**src/rtl/conv_scheduler_pkg.sv**
```systemverilog
// ---------------------------------------------------------------------------
// conv_sched_pkg
//   Shared types and constants for the conversion scheduler slice:
//   FSM state encoding, the minimum trigger period and default parameter
//   values used by conv_scheduler and result_debounce.
// ---------------------------------------------------------------------------
package conv_sched_pkg;

    typedef enum logic [2:0] {
        S_IDLE        = 3'd0,
        S_TRIGGER     = 3'd1,
        S_WAIT_START  = 3'd2,
        S_WAIT_END    = 3'd3,
        S_CAPTURE     = 3'd4,
        S_WAIT_PERIOD = 3'd5
    } state_t;

    localparam int unsigned MIN_PERIOD             = 4;
    localparam int unsigned CONFIRM_N_DEFAULT      = 3;
    localparam int unsigned TIMEOUT_CYCLES_DEFAULT = 256;

endpackage

```
**src/rtl/conv_scheduler_result_debounce.sv**
```systemverilog
// ---------------------------------------------------------------------------
// result_debounce
//   Debounces captured comparison results into a stable alarm level. A run
//   of CONFIRM_N consecutive samples that differ from the current alarm
//   toggles it; any sample equal to the alarm restarts the run.
//
// Ports:
//   i_clk          clock
//   i_rst_n        synchronous active-low reset (alarm and counter to 0)
//   i_sample_valid a new sample is presented this cycle
//   i_sample_bit   the sample value
//   i_clear        clears the run counter; alarm holds
//   o_alarm        debounced level
// ---------------------------------------------------------------------------
module result_debounce
    import conv_sched_pkg::*;
#(
    parameter int unsigned CONFIRM_N = CONFIRM_N_DEFAULT
) (
    input  logic i_clk,
    input  logic i_rst_n,
    input  logic i_sample_valid,
    input  logic i_sample_bit,
    input  logic i_clear,
    output logic o_alarm
);

    localparam int unsigned      CNT_W    = (CONFIRM_N < 2) ? 1 : $clog2(CONFIRM_N + 1);
    localparam logic [CNT_W-1:0] CNT_LAST = CNT_W'(CONFIRM_N - 1);

    logic [CNT_W-1:0] r_cnt;
    logic             r_alarm;

    always_ff @(posedge i_clk) begin
        if (!i_rst_n) begin
            r_cnt   <= '0;
            r_alarm <= 1'b0;
        end else if (i_clear) begin
            r_cnt <= '0;
        end else if (i_sample_valid) begin
            if (i_sample_bit == r_alarm) begin
                r_cnt <= '0;
            end else if (r_cnt == CNT_LAST) begin
                // This differing sample completes the run.
                r_alarm <= ~r_alarm;
                r_cnt   <= '0;
            end else begin
                r_cnt <= r_cnt + CNT_W'(1);
            end
        end
    end

    assign o_alarm = r_alarm;

endmodule

```
**src/rtl/conv_scheduler.sv**
```systemverilog
// ---------------------------------------------------------------------------
// conv_scheduler
//   Issues periodic start_conversion pulses to the ADC control_unit, tracks
//   each SPI frame through cs_n, captures comparison_result at the end of the
//   frame and debounces the captured results into an alarm level.
//
// Configuration:
//   CONV_SCHED_TIMEOUT_EN  when defined, a watchdog bounds WAIT_START and
//                          WAIT_END to TIMEOUT_CYCLES clocks and sets the
//                          sticky o_timeout_err; otherwise o_timeout_err is 0
//                          and i_clear_err is ignored.
//
// Ports:
//   i_clk                clock
//   i_rst_n              synchronous active-low reset
//   i_enable             run scheduling; low aborts to IDLE
//   i_period             trigger interval in clocks (values < 4 act as 4)
//   i_clear_err          clears o_timeout_err
//   i_cs_n               control_unit chip select, low during a frame
//   i_comparison_result  result bit, valid when cs_n rises
//   o_start_conversion   one-cycle trigger pulse
//   o_sample_valid       one-cycle pulse, o_sample_bit is new
//   o_sample_bit         last captured result
//   o_alarm              debounced result
//   o_timeout_err        sticky watchdog flag
// ---------------------------------------------------------------------------
module conv_scheduler
    import conv_sched_pkg::*;
#(
    parameter int unsigned PERIOD_W       = 16,
    parameter int unsigned CONFIRM_N      = CONFIRM_N_DEFAULT,
    parameter int unsigned TIMEOUT_CYCLES = TIMEOUT_CYCLES_DEFAULT
) (
    input  logic                i_clk,
    input  logic                i_rst_n,
    input  logic                i_enable,
    input  logic [PERIOD_W-1:0] i_period,
    input  logic                i_clear_err,
    input  logic                i_cs_n,
    input  logic                i_comparison_result,
    output logic                o_start_conversion,
    output logic                o_sample_valid,
    output logic                o_sample_bit,
    output logic                o_alarm,
    output logic                o_timeout_err
);

    localparam logic [PERIOD_W-1:0] MIN_P = PERIOD_W'(MIN_PERIOD);

    state_t              r_state;
    logic [PERIOD_W-1:0] r_timer;
    logic                r_start;
    logic                r_valid;
    logic                r_sample;

    logic [PERIOD_W-1:0] w_period_load;
    logic                w_timer_done;
    logic                w_capture;
    logic                w_timeout;

    assign w_period_load = ((i_period < MIN_P) ? MIN_P : i_period) - PERIOD_W'(1);
    // The timer reaches 0 on this edge (or already sits there after an
    // overrun), so the next cycle can be TRIGGER and spacing stays exactly P.
    assign w_timer_done  = (r_timer <= PERIOD_W'(1));
    assign w_capture     = i_enable && (r_state == S_WAIT_END) && i_cs_n;

`ifdef CONV_SCHED_TIMEOUT_EN
    localparam int unsigned     WD_W    = $clog2(TIMEOUT_CYCLES + 1);
    localparam logic [WD_W-1:0] WD_LAST = WD_W'(TIMEOUT_CYCLES - 1);

    logic [WD_W-1:0] r_wd;
    logic            r_timeout_err;
    logic            w_waiting;

    // Counting only while the awaited cs_n edge is absent restarts the
    // watchdog automatically on each WAIT_START / WAIT_END entry.
    assign w_waiting = ((r_state == S_WAIT_START) &&  i_cs_n) ||
                       ((r_state == S_WAIT_END)   && !i_cs_n);
    assign w_timeout = i_enable && w_waiting && (r_wd == WD_LAST);

    always_ff @(posedge i_clk) begin
        if (!i_rst_n) begin
            r_wd          <= '0;
            r_timeout_err <= 1'b0;
        end else begin
            if (i_enable && w_waiting) begin
                r_wd <= r_wd + WD_W'(1);
            end else begin
                r_wd <= '0;
            end
            if (w_timeout) begin
                r_timeout_err <= 1'b1;
            end else if (i_clear_err) begin
                r_timeout_err <= 1'b0;
            end
        end
    end

    assign o_timeout_err = r_timeout_err;
`else
    localparam int unsigned UNUSED_TIMEOUT_CYCLES = TIMEOUT_CYCLES;
    logic w_unused_clear_err;

    assign w_unused_clear_err = i_clear_err;
    assign w_timeout          = 1'b0;
    assign o_timeout_err      = 1'b0;
`endif

    always_ff @(posedge i_clk) begin
        if (!i_rst_n) begin
            r_state  <= S_IDLE;
            r_timer  <= '0;
            r_start  <= 1'b0;
            r_valid  <= 1'b0;
            r_sample <= 1'b0;
        end else begin
            r_start <= 1'b0;
            r_valid <= 1'b0;
            if (r_timer != '0) begin
                r_timer <= r_timer - PERIOD_W'(1);
            end

            if (!i_enable) begin
                r_state <= S_IDLE;
            end else begin
                case (r_state)
                    S_IDLE: begin
                        r_state <= S_TRIGGER;
                        r_start <= 1'b1;
                    end
                    S_TRIGGER: begin
                        r_timer <= w_period_load;
                        r_state <= S_WAIT_START;
                    end
                    S_WAIT_START: begin
                        if (!i_cs_n) begin
                            r_state <= S_WAIT_END;
                        end else if (w_timeout) begin
                            r_state <= S_WAIT_PERIOD;
                        end
                    end
                    S_WAIT_END: begin
                        if (i_cs_n) begin
                            r_sample <= i_comparison_result;
                            r_valid  <= 1'b1;
                            r_state  <= S_CAPTURE;
                        end else if (w_timeout) begin
                            r_state <= S_WAIT_PERIOD;
                        end
                    end
                    // On an overrun (or the minimum period) the next trigger
                    // must follow CAPTURE directly, so CAPTURE may skip
                    // WAIT_PERIOD when the interval has already elapsed.
                    S_CAPTURE, S_WAIT_PERIOD: begin
                        if (w_timer_done) begin
                            r_state <= S_TRIGGER;
                            r_start <= 1'b1;
                        end else begin
                            r_state <= S_WAIT_PERIOD;
                        end
                    end
                    default: r_state <= S_IDLE;
                endcase
            end
        end
    end

    result_debounce #(
        .CONFIRM_N(CONFIRM_N)
    ) u_debounce (
        .i_clk         (i_clk),
        .i_rst_n       (i_rst_n),
        .i_sample_valid(w_capture),
        .i_sample_bit  (i_comparison_result),
        .i_clear       (!i_enable),
        .o_alarm       (o_alarm)
    );

    assign o_start_conversion = r_start;
    assign o_sample_valid     = r_valid;
    assign o_sample_bit       = r_sample;

endmodule
```
**config.mk**
```make
export PLATFORM = asap7
export DESIGN_NAME = conv_scheduler
export DESIGN_NICKNAME = d
export VERILOG_FILES = /design/src/rtl/conv_scheduler_pkg.sv /design/src/rtl/conv_scheduler_result_debounce.sv /design/src/rtl/conv_scheduler.sv
export SDC_FILE = /design/constraint.sdc
export NUM_CORES = 1
export LEC_CHECK = 0
export BUFFER_PORTS_ARGS = -buffer_cell BUFx4_ASAP7_75t_R
export CAP_MARGIN = 20
export CORE_MARGIN = 1.2
export CORE_UTILIZATION = 47
export CORNER = TC
export CTS_CLUSTER_SIZE = 28
export DETAILED_ROUTE_END_ITERATION = 12
export PLACE_DENSITY = 0.77
export SETUP_SLACK_MARGIN = 15.0
export SLEW_MARGIN = 25
export SYNTH_ARGS = -nofsm -noshare
export SYNTH_HDL_FRONTEND = slang
export SYNTH_SLANG_ARGS = --single-unit
```
**constraint.sdc**
```tcl
# times in ps, capacitances in fF
create_clock -name i_clk -period 360 [get_ports i_clk]
set_clock_uncertainty 20 [all_clocks]
set_input_delay 0 -clock i_clk [delete_from_list [all_inputs] [get_ports i_clk]]
set_output_delay 0 -clock i_clk [all_outputs]
set_load 2 [all_outputs]
```
==> results of run 1 <==
==> worst max-delay path: cells and delay by family (launching register included) <==
family | cells | cell delay [ps]
DFF | 1 | 74
AOI/OAI and AO/OA | 2 | 54
and+or+nand+nor | 3 | 143
buffers and inverters | 1 | 17
==> sequential cells by signal, summed over array words and instances, names as in the netlist <==
| signal | count |
|---|---|
| o_sample_bit | 1 |
| o_sample_valid | 1 |
| o_start_conversion | 1 |
| r_state | 3 |
| r_timer | 16 |
| u_debounce.o_alarm | 1 |
| u_debounce.r_cnt | 2 |
==> power groups by stage <==
stage	registers [uW]	clock network [uW]	logic, uW
global placement	150	0	209
finish	146	63.8	221
global route	148	65.9	232
detailed placement	150	0	210
floorplan	146	0	192
CTS	146	64.0	219
==> stage by stage <==
step / worst slack (ps) / utilization [%] / hold WS [ps] / power [uW]
floorplan: 57.2 / - / -18.1 / 338
global placement: 37.4 / 56.2 / 14.0 / 359
detailed placement: 33.5 / 56.2 / 13.9 / 360
CTS: 25.6 / 62.6 / 0.621 / 429
global route: 28.6 / 62.6 / 0.367 / 446
finish: 38.0 / 62.6 / 1.01 / 431
==> per-layer routing <==
| layer | track usage (%) | share of wire [%] | wire [um] |
|---|---|---|---|
| M2 | 13.7 | 37 | 188 |
| M3 | 14.6 | 52 | 263 |
| M4 | 1.34 | 7.3 | 37 |
| M5 | 2.39 | 3.9 | 20 |
| M6 | 0 | 0 | 0 |
| M7 | 0 | 0 | 0 |
==> layout by cell type (no fill, tap or decap), drive strengths merged, types with 6 or more instances in the layout <==
cell type / netlist / routed
NOR2: 10 / 10
XNOR2: 10 / 10
OR3: 14 / 14
AND2: 6 / 6
AND3: 16 / 16
OR4: 7 / 7
BUF: 9 / 66
INV: 23 / 23
AO21: 7 / 7
OA21: 6 / 6
DFFHQN: 25 / 25
AND4: 12 / 12
NAND2: 8 / 8
OA211: 15 / 15
AND5: 6 / 6
==> how the worst min path moves through the flow <==
| stage | slack (ps) | startpoint | to |
|---|---|---|---|
| 5_1_grt | 0.4 | i_comparison_result | o_sample_bit |
| 6_report | 1 | i_period[2] | r_timer[2] |
| 3_5_place_dp | 14 | i_enable | r_state[0] |
| 3_3_place_gp | 14 | i_enable | r_state[0] |
| 4_1_cts | 0.6 | i_period[13] | r_timer[13] |
| 2_1_floorplan | -18 | i_enable | r_state[0] |
==> logic make-up after synthesis <==
logic type / after synthesis / synth area share (%)
and+or+nand+nor: 88 / 33.8
buffers and inverters: 32 / 6.63
DFF: 25 / 28.8
xor gates and xnor gates: 14 / 8.88
AOI/OAI and AO/OA: 45 / 21.7
other: 1 / 0.173
==> repair_timing <==
action,in CTS,in global routing
endpoints found under the setup margin,0,2
resized for setup,0,1
hold endpoints to repair,25,0
hold buffers,36,0
==> cell type report <==
cell class	instances	area [um2]
Fill cell	273	19.1
Sequential cell	25	7.29
Timing Repair Buffer	62	5.25
Multi-Input combinational cell	147	16.3
Tie cell	1	0.0437
Tap cell	52	1.52
Clock buffer	4	0.656
Inverter	23	1.01
==> impl_metrics.sql, run 1 <==
INSERT INTO impl_metrics (metric_group, metric, value, unit) VALUES
('status', 'outcome', 'completed', ''),
('yosys', 'sequential_cell_area_fraction_in_the_yosys_report', '28.8', '%'),
('yosys', 'flip_flop_and_latch_count_after_synthesis', '25', ''),
('critical_path', 'r2r_slack', '38', 'ps'),
('detailed_routing', 'via_per_inst', '6.61', ''),
('yosys', 'yosysWarnings', '1', ''),
('placement', 'numPlacedInstances', '274', ''),
('final_layout', 'finalInstanceArea', '32.0', 'um2'),
('critical_path', 'worst-r2r-cell-count', '6', ''),
('clocking', 'cts.htree.levels', '1', ''),
('detailed_routing', 'drt_iter0_markers', '49', ''),
('detailed_routing', 'wire_per_inst', '1.62', 'um'),
('critical_path', 'launching_instance_or_port_of_the_critical_path', 'r_timer[1]', ''),
('critical_path', 'critical-path-slowest-cell', 'DFFHQNx1_ASAP7_75t_R', ''),
('yosys', 'synth_nets', '227', ''),
('clocking', 'cts_sinks', '25', ''),
('clocking', 'clock_latency', '53', 'ps'),
('sta', 'tightestPinTransition', '138', 'ps'),
('detailed_routing', 'postRouteWirelength', '509', 'um'),
('critical_path', 'critPathCapture', 'r_timer[8]', ''),
('critical_path', 'worst_ep_arrival_time', '343', 'ps'),
('sta', 'min_period', '322', 'ps'),
('yosys', 'synthMostInstantiatedCell', 'DFFHQNx1_ASAP7_75t_R', ''),
('clocking', 'cts_made_buffers', '3', ''),
('placement', 'buffer_ports.inserted', '24', ''),
('clocking', 'postCtsSetupBuffers', '0', ''),
('detailed_routing', 'via_count', '2075', ''),
('placement', 'hpwl', '359', 'um'),
('detailed_routing', 'drt_drc_violations_left', '0', ''),
('critical_path', 'worst-endpoint-required', '381', 'ps'),
('pwr', 'clockPowerShare', '14.8', '%'),
('pwr', 'static_leakage', '0.0280', 'uW'),
('yosys', 'synthFlopType', 'DFFHQNx1_ASAP7_75t_R', ''),
('final_layout', 'antenna_cells', '0', ''),
('floorplanning', 'floorplan.die_area', '94.8', 'um2'),
('critical_path', 'cp_common_cell', 'OA31x2_ASAP7_75t_R', ''),
('placement', 'place_congestion', '0.534', ''),
('critical_path', 'r2r-end', 'r_timer[8]', ''),
('sta', 'max_freq', '3.11', 'GHz'),
('detailed_routing', 'detail-route-antenna-nets', '0', ''),
('clocking', 'cts.clk_slew.worst_paths', '49', 'ps'),
('final_layout', 'fin_nets', '285', ''),
('final_layout', 'layout.cells.non_filler', '314', ''),
('floorplanning', 'std_cell_core_area', '51.2', 'um2'),
('detailed_routing', 'detailedRoute.firstPassIterationCount', '3', ''),
('yosys', 'synth_area_leader_cell', 'DFFHQNx1_ASAP7_75t_R', ''),
('placement', 'post_dp_cell_area', '28.8', 'um2'),
('final_layout', 'synthToLayoutAreaGrowth', '26.8', '%'),
('pwr', 'comb_power_share', '51.3', '%'),
('clocking', 'root_buffer', 'BUFx2_ASAP7_75t_R', ''),
('sta', 'grt_setup_unrepaired', 'false', ''),
('yosys', 'synth.top_cells.by_area', 'DFFHQNx1_ASAP7_75t_R, OA211x2_ASAP7_75t_R, XNOR2x2_ASAP7_75t_R', ''),
('floorplanning', 'io_pins', '27', ''),
('floorplanning', 'die_x', '9.73', 'um'),
('sta', 'final-setup-viol-count', '0', ''),
('global_route', 'grt_first_pass_wirelength', '866', 'um'),
('critical_path', 'maximum_fanout_count_along_the_critical_path', '10', ''),
('critical_path', 'crit_path_cell_trace', 'AND5x1, AND4x2, AND3x1, OA31x2, OA31x2, BUFx2', ''),
('yosys', 'postSynthCellCount', '205', ''),
('floorplanning', 'die_height', '9.73', 'um'),
('yosys', 'netlist_area_before_placement', '25.3', 'um2'),
('global_route', 'grt_util_all_layers', '6.69', '%'),
('final_layout', 'drive_above_1_share', '46.2', '%'),
('sta', 'hold_viol', '0', ''),
('pwr', 'switching_fraction_of_total_power', '34.5', '%'),
('critical_path', 'critical_path.endpoint_type', 'register', ''),
('sta', 'setup_tns_after_final_layout', '0', 'ps'),
('sta', 'layout_worst_path_cycle_share', '89.4', '%'),
('yosys', 'netlist.area_leader.share', '28.8', '%'),
('pwr', 'irDropWorstVdd', '0.00410', 'V'),
('critical_path', 'worstSetupPathType', 'register to register', '');
Power figures use the tool's default switching activity.
==> run 2: changes to the inputs <==
--- a/config.mk
+++ b/config.mk
@@ -5,11 +5,12 @@
 export SDC_FILE = /design/constraint.sdc
 export NUM_CORES = 1
 export LEC_CHECK = 0
-export BUFFER_PORTS_ARGS = -buffer_cell BUFx4_ASAP7_75t_R
+export BUFFER_PORTS_ARGS = -buffer_cell BUFx2_ASAP7_75t_R
 export CAP_MARGIN = 20
 export CORE_MARGIN = 1.2
 export CORE_UTILIZATION = 47
 export CORNER = TC
+export CTS_BUF_LIST = BUFx8_ASAP7_75t_R
 export CTS_CLUSTER_SIZE = 28
 export DETAILED_ROUTE_END_ITERATION = 12
 export PLACE_DENSITY = 0.77
==> run 2 against run 1 <==
Maximum frequency shrank 2.8%. Count of clock-buffer cells in the layout fell by 1. Setup slack lost 9.4 ps. Via count down 3.0%. Core utilization decreased by 2.8 points. Die area did not move. Critical path type unchanged. Critical endpoint unchanged. Largest cell class unchanged. Largest power group unchanged.
==> impl_metrics.sql, run 2 (synthesis gave the netlist of run 1 again) <==
INSERT INTO impl_metrics (metric_group, metric, value, unit) VALUES
('hold_path', 'timing.hold.worst.class', 'input pin to register', ''),
('detailed_routing', 'drt_drc_violations_left', '0', ''),
('sta', 'max_slew_margin_vs_limit', '56.2', '%'),
('final_layout', 'reg_top3', 'r_timer (16), r_state (3), u_debounce.r_cnt (2)', ''),
('detailed_routing', 'detailedRoute.firstPassIterationCount', '4', ''),
('final_layout', 'antenna_cells', '0', ''),
('final_layout', 'drive_above_1_share', '43.9', '%'),
('clocking', 'cts_made_buffers', '3', ''),
('floorplanning', 'std_cell_core_area', '51.2', 'um2'),
('sta', 'tightestPinTransition', '140', 'ps'),
('placement', 'buffer_ports.inserted', '24', ''),
('sta', 'setup_tns_after_final_layout', '0', 'ps'),
('clocking', 'cts.htree.levels', '1', ''),
('clocking', 'clock_latency', '47', 'ps'),
('placement', 'hpwl', '348', 'um'),
('pwr', 'irDropWorstVdd', '0.00335', 'V'),
('detailed_routing', 'wire_per_inst', '1.58', 'um'),
('floorplanning', 'rows', '26', ''),
('sta', 'final-max-slew-violation-count', '0', ''),
('clocking', 'cts_sinks', '25', ''),
('critical_path', 'crit_path_cell_trace', 'AND5x1, AND4x1, AND3x1, OA31x2, OA31x2, BUFx2', ''),
('floorplanning', 'floorplan.die_area', '94.8', 'um2'),
('final_layout', 'largest_register', 'r_timer', ''),
('clocking', 'root_buffer', 'BUFx8_ASAP7_75t_R', ''),
('floorplanning', 'die_x', '9.73', 'um'),
('critical_path', 'critPathBufInv', '1', ''),
('critical_path', 'cp_common_cell', 'OA31x2_ASAP7_75t_R', ''),
('final_layout', 'largest_register_ffs', '16', ''),
('critical_path', 'worst_ep_arrival_time', '347', 'ps'),
('critical_path', 'r2r_slack', '29', 'ps'),
('critical_path', 'worst-endpoint-required', '376', 'ps'),
('global_route', 'vias_in_the_first_global_route', '1872', ''),
('sta', 'layout_worst_path_cycle_share', '92.1', '%'),
('placement', 'place_congestion', '0.537', ''),
('final_layout', 'fin_nets', '276', ''),
('floorplanning', 'die_height', '9.73', 'um'),
('floorplanning', 'io_pins', '27', ''),
('pwr', 'cellPowerDensity', '13700', 'nW/um2'),
('floorplanning', 'floorplan.initialDensity', '49.4', '%'),
('placement', 'numPlacedInstances', '274', ''),
('detailed_routing', 'postRouteWirelength', '483', 'um'),
('global_route', 'grt_util_all_layers', '6.16', '%'),
('sta', 'min_period', '331', 'ps'),
('critical_path', 'timing.critical_path.slowest_cell_delay', '67', 'ps'),
('critical_path', 'worstSetupPathType', 'register to register', ''),
('sta', 'max_freq', '3.02', 'GHz'),
('critical_path', 'critical-path-slowest-cell', 'DFFHQNx1_ASAP7_75t_R', ''),
('critical_path', 'maximum_fanout_count_along_the_critical_path', '10', ''),
('global_route', 'grt_max_degree', '24', ''),
('sta', 'grt_setup_unrepaired', 'false', ''),
('sta', 'hold_viol', '0', ''),
('detailed_routing', 'via_per_inst', '6.60', ''),
('detailed_routing', 'via_count', '2013', ''),
('global_route', 'grt_first_pass_wirelength', '795', 'um'),
('clocking', 'cts.clk_slew.worst_paths', '19', 'ps'),
('critical_path', 'path_delay_family', 'simple AND/OR/NAND/NOR gates', ''),
('clocking', 'cts-resized-gates', '0', ''),
('status', 'outcome', 'completed', ''),
('final_layout', 'fill_cell_count', '255', ''),
('final_layout', 'finalCoreUtilization', '59.9', '%'),
('pwr', 'static_leakage', '0.0258', 'uW'),
('critical_path', 'critical_path.endpoint_type', 'register', ''),
('sta', 'final-setup-viol-count', '0', ''),
('final_layout', 'synthToLayoutAreaGrowth', '21.2', '%'),
('clocking', 'tritoncts', 'done', ''),
('detailed_routing', 'detail-route-antenna-nets', '0', ''),
('detailed_routing', 'drt_iter0_markers', '28', ''),
('global_route', 'globalRoute.totalOverflow', '0', ''),
('final_layout', 'layout.cells.non_filler', '305', ''),
('critical_path', 'critPathLaunchType', 'register', ''),
('clocking', 'cts_buffer_depth', '2', ''),
('flow_run', 'maxCapViolCount', '0', ''),
('final_layout', 'layout_common_cells', 'BUFx2_ASAP7_75t_R, DFFHQNx1_ASAP7_75t_R, INVx1_ASAP7_75t_R', ''),
('final_layout', 'most_common_cell_after_layout_fill_and_taps_aside', 'BUFx2_ASAP7_75t_R', '');
run 2: worst paths after layout:
| path | from | to | cells past startpoint |
|---|---|---|---|
| max | r_timer[1] | r_timer[8] | 6 |
| min | i_period[12] | r_timer[12] | 4 |
| max reg2reg | r_timer[1] | r_timer[8] | 6 |
| min reg2reg | u_debounce.o_alarm | u_debounce.o_alarm | 2 |
run 2: worst register-to-register path: stages, from the launching register on:
cell and delay, ps:
DFFHQNx1_ASAP7_75t_R 67, AND5x1_ASAP7_75t_R 54, AND4x1_ASAP7_75t_R 67, AND3x1_ASAP7_75t_R 39
OA31x2_ASAP7_75t_R 28, OA31x2_ASAP7_75t_R 28, BUFx2_ASAP7_75t_R 17
run 2: cell type report:
| type | instances | area (um2) | area share, % |
|---|---|---|---|
| clock buffer | 3 | 0.525 | 1.71 |
| clock inverter | 1 | 0.0875 | 0.286 |
| inverter | 23 | 1.01 | 3.28 |
| multi-input combinational | 147 | 16.3 | 53.1 |
| sequential | 25 | 7.29 | 23.8 |
| tap | 52 | 1.52 | 4.95 |
| tie | 1 | 0.0437 | 0.143 |
| timing repair buffer | 53 | 3.89 | 12.7 |
run 2: metrics by stage:
stage	hold WS (ps)	setup WS, ps	power [uW]	cell area (um2)
floorplan	-18.1	57.2	338	25.3
finish	1.64	28.6	420	30.6
global route	2.30	21.5	435	30.6
detailed placement	11.5	34.9	358	28.1
global placement	11.2	37.2	357	28.1
CTS	0.714	32.2	420	30.6
run 2: power breakdown:
group | internal, uW | switching (uW)
Clock | 29.9 | 27.7
Sequential | 122 | 24.4
Combinational | 121 | 94.9
run 2: metal layers:
metal	wire length, um	GRT usage, %
M7	0	0
M6	0	0
M5	20	2.52
M4	38	1.34
M3	238	12.7
M2	185	13.1
run 2: timing repair:
item,in CTS,in global routing
hold endpoints to repair,22,0
setup buffers,0,0
hold buffers,27,0
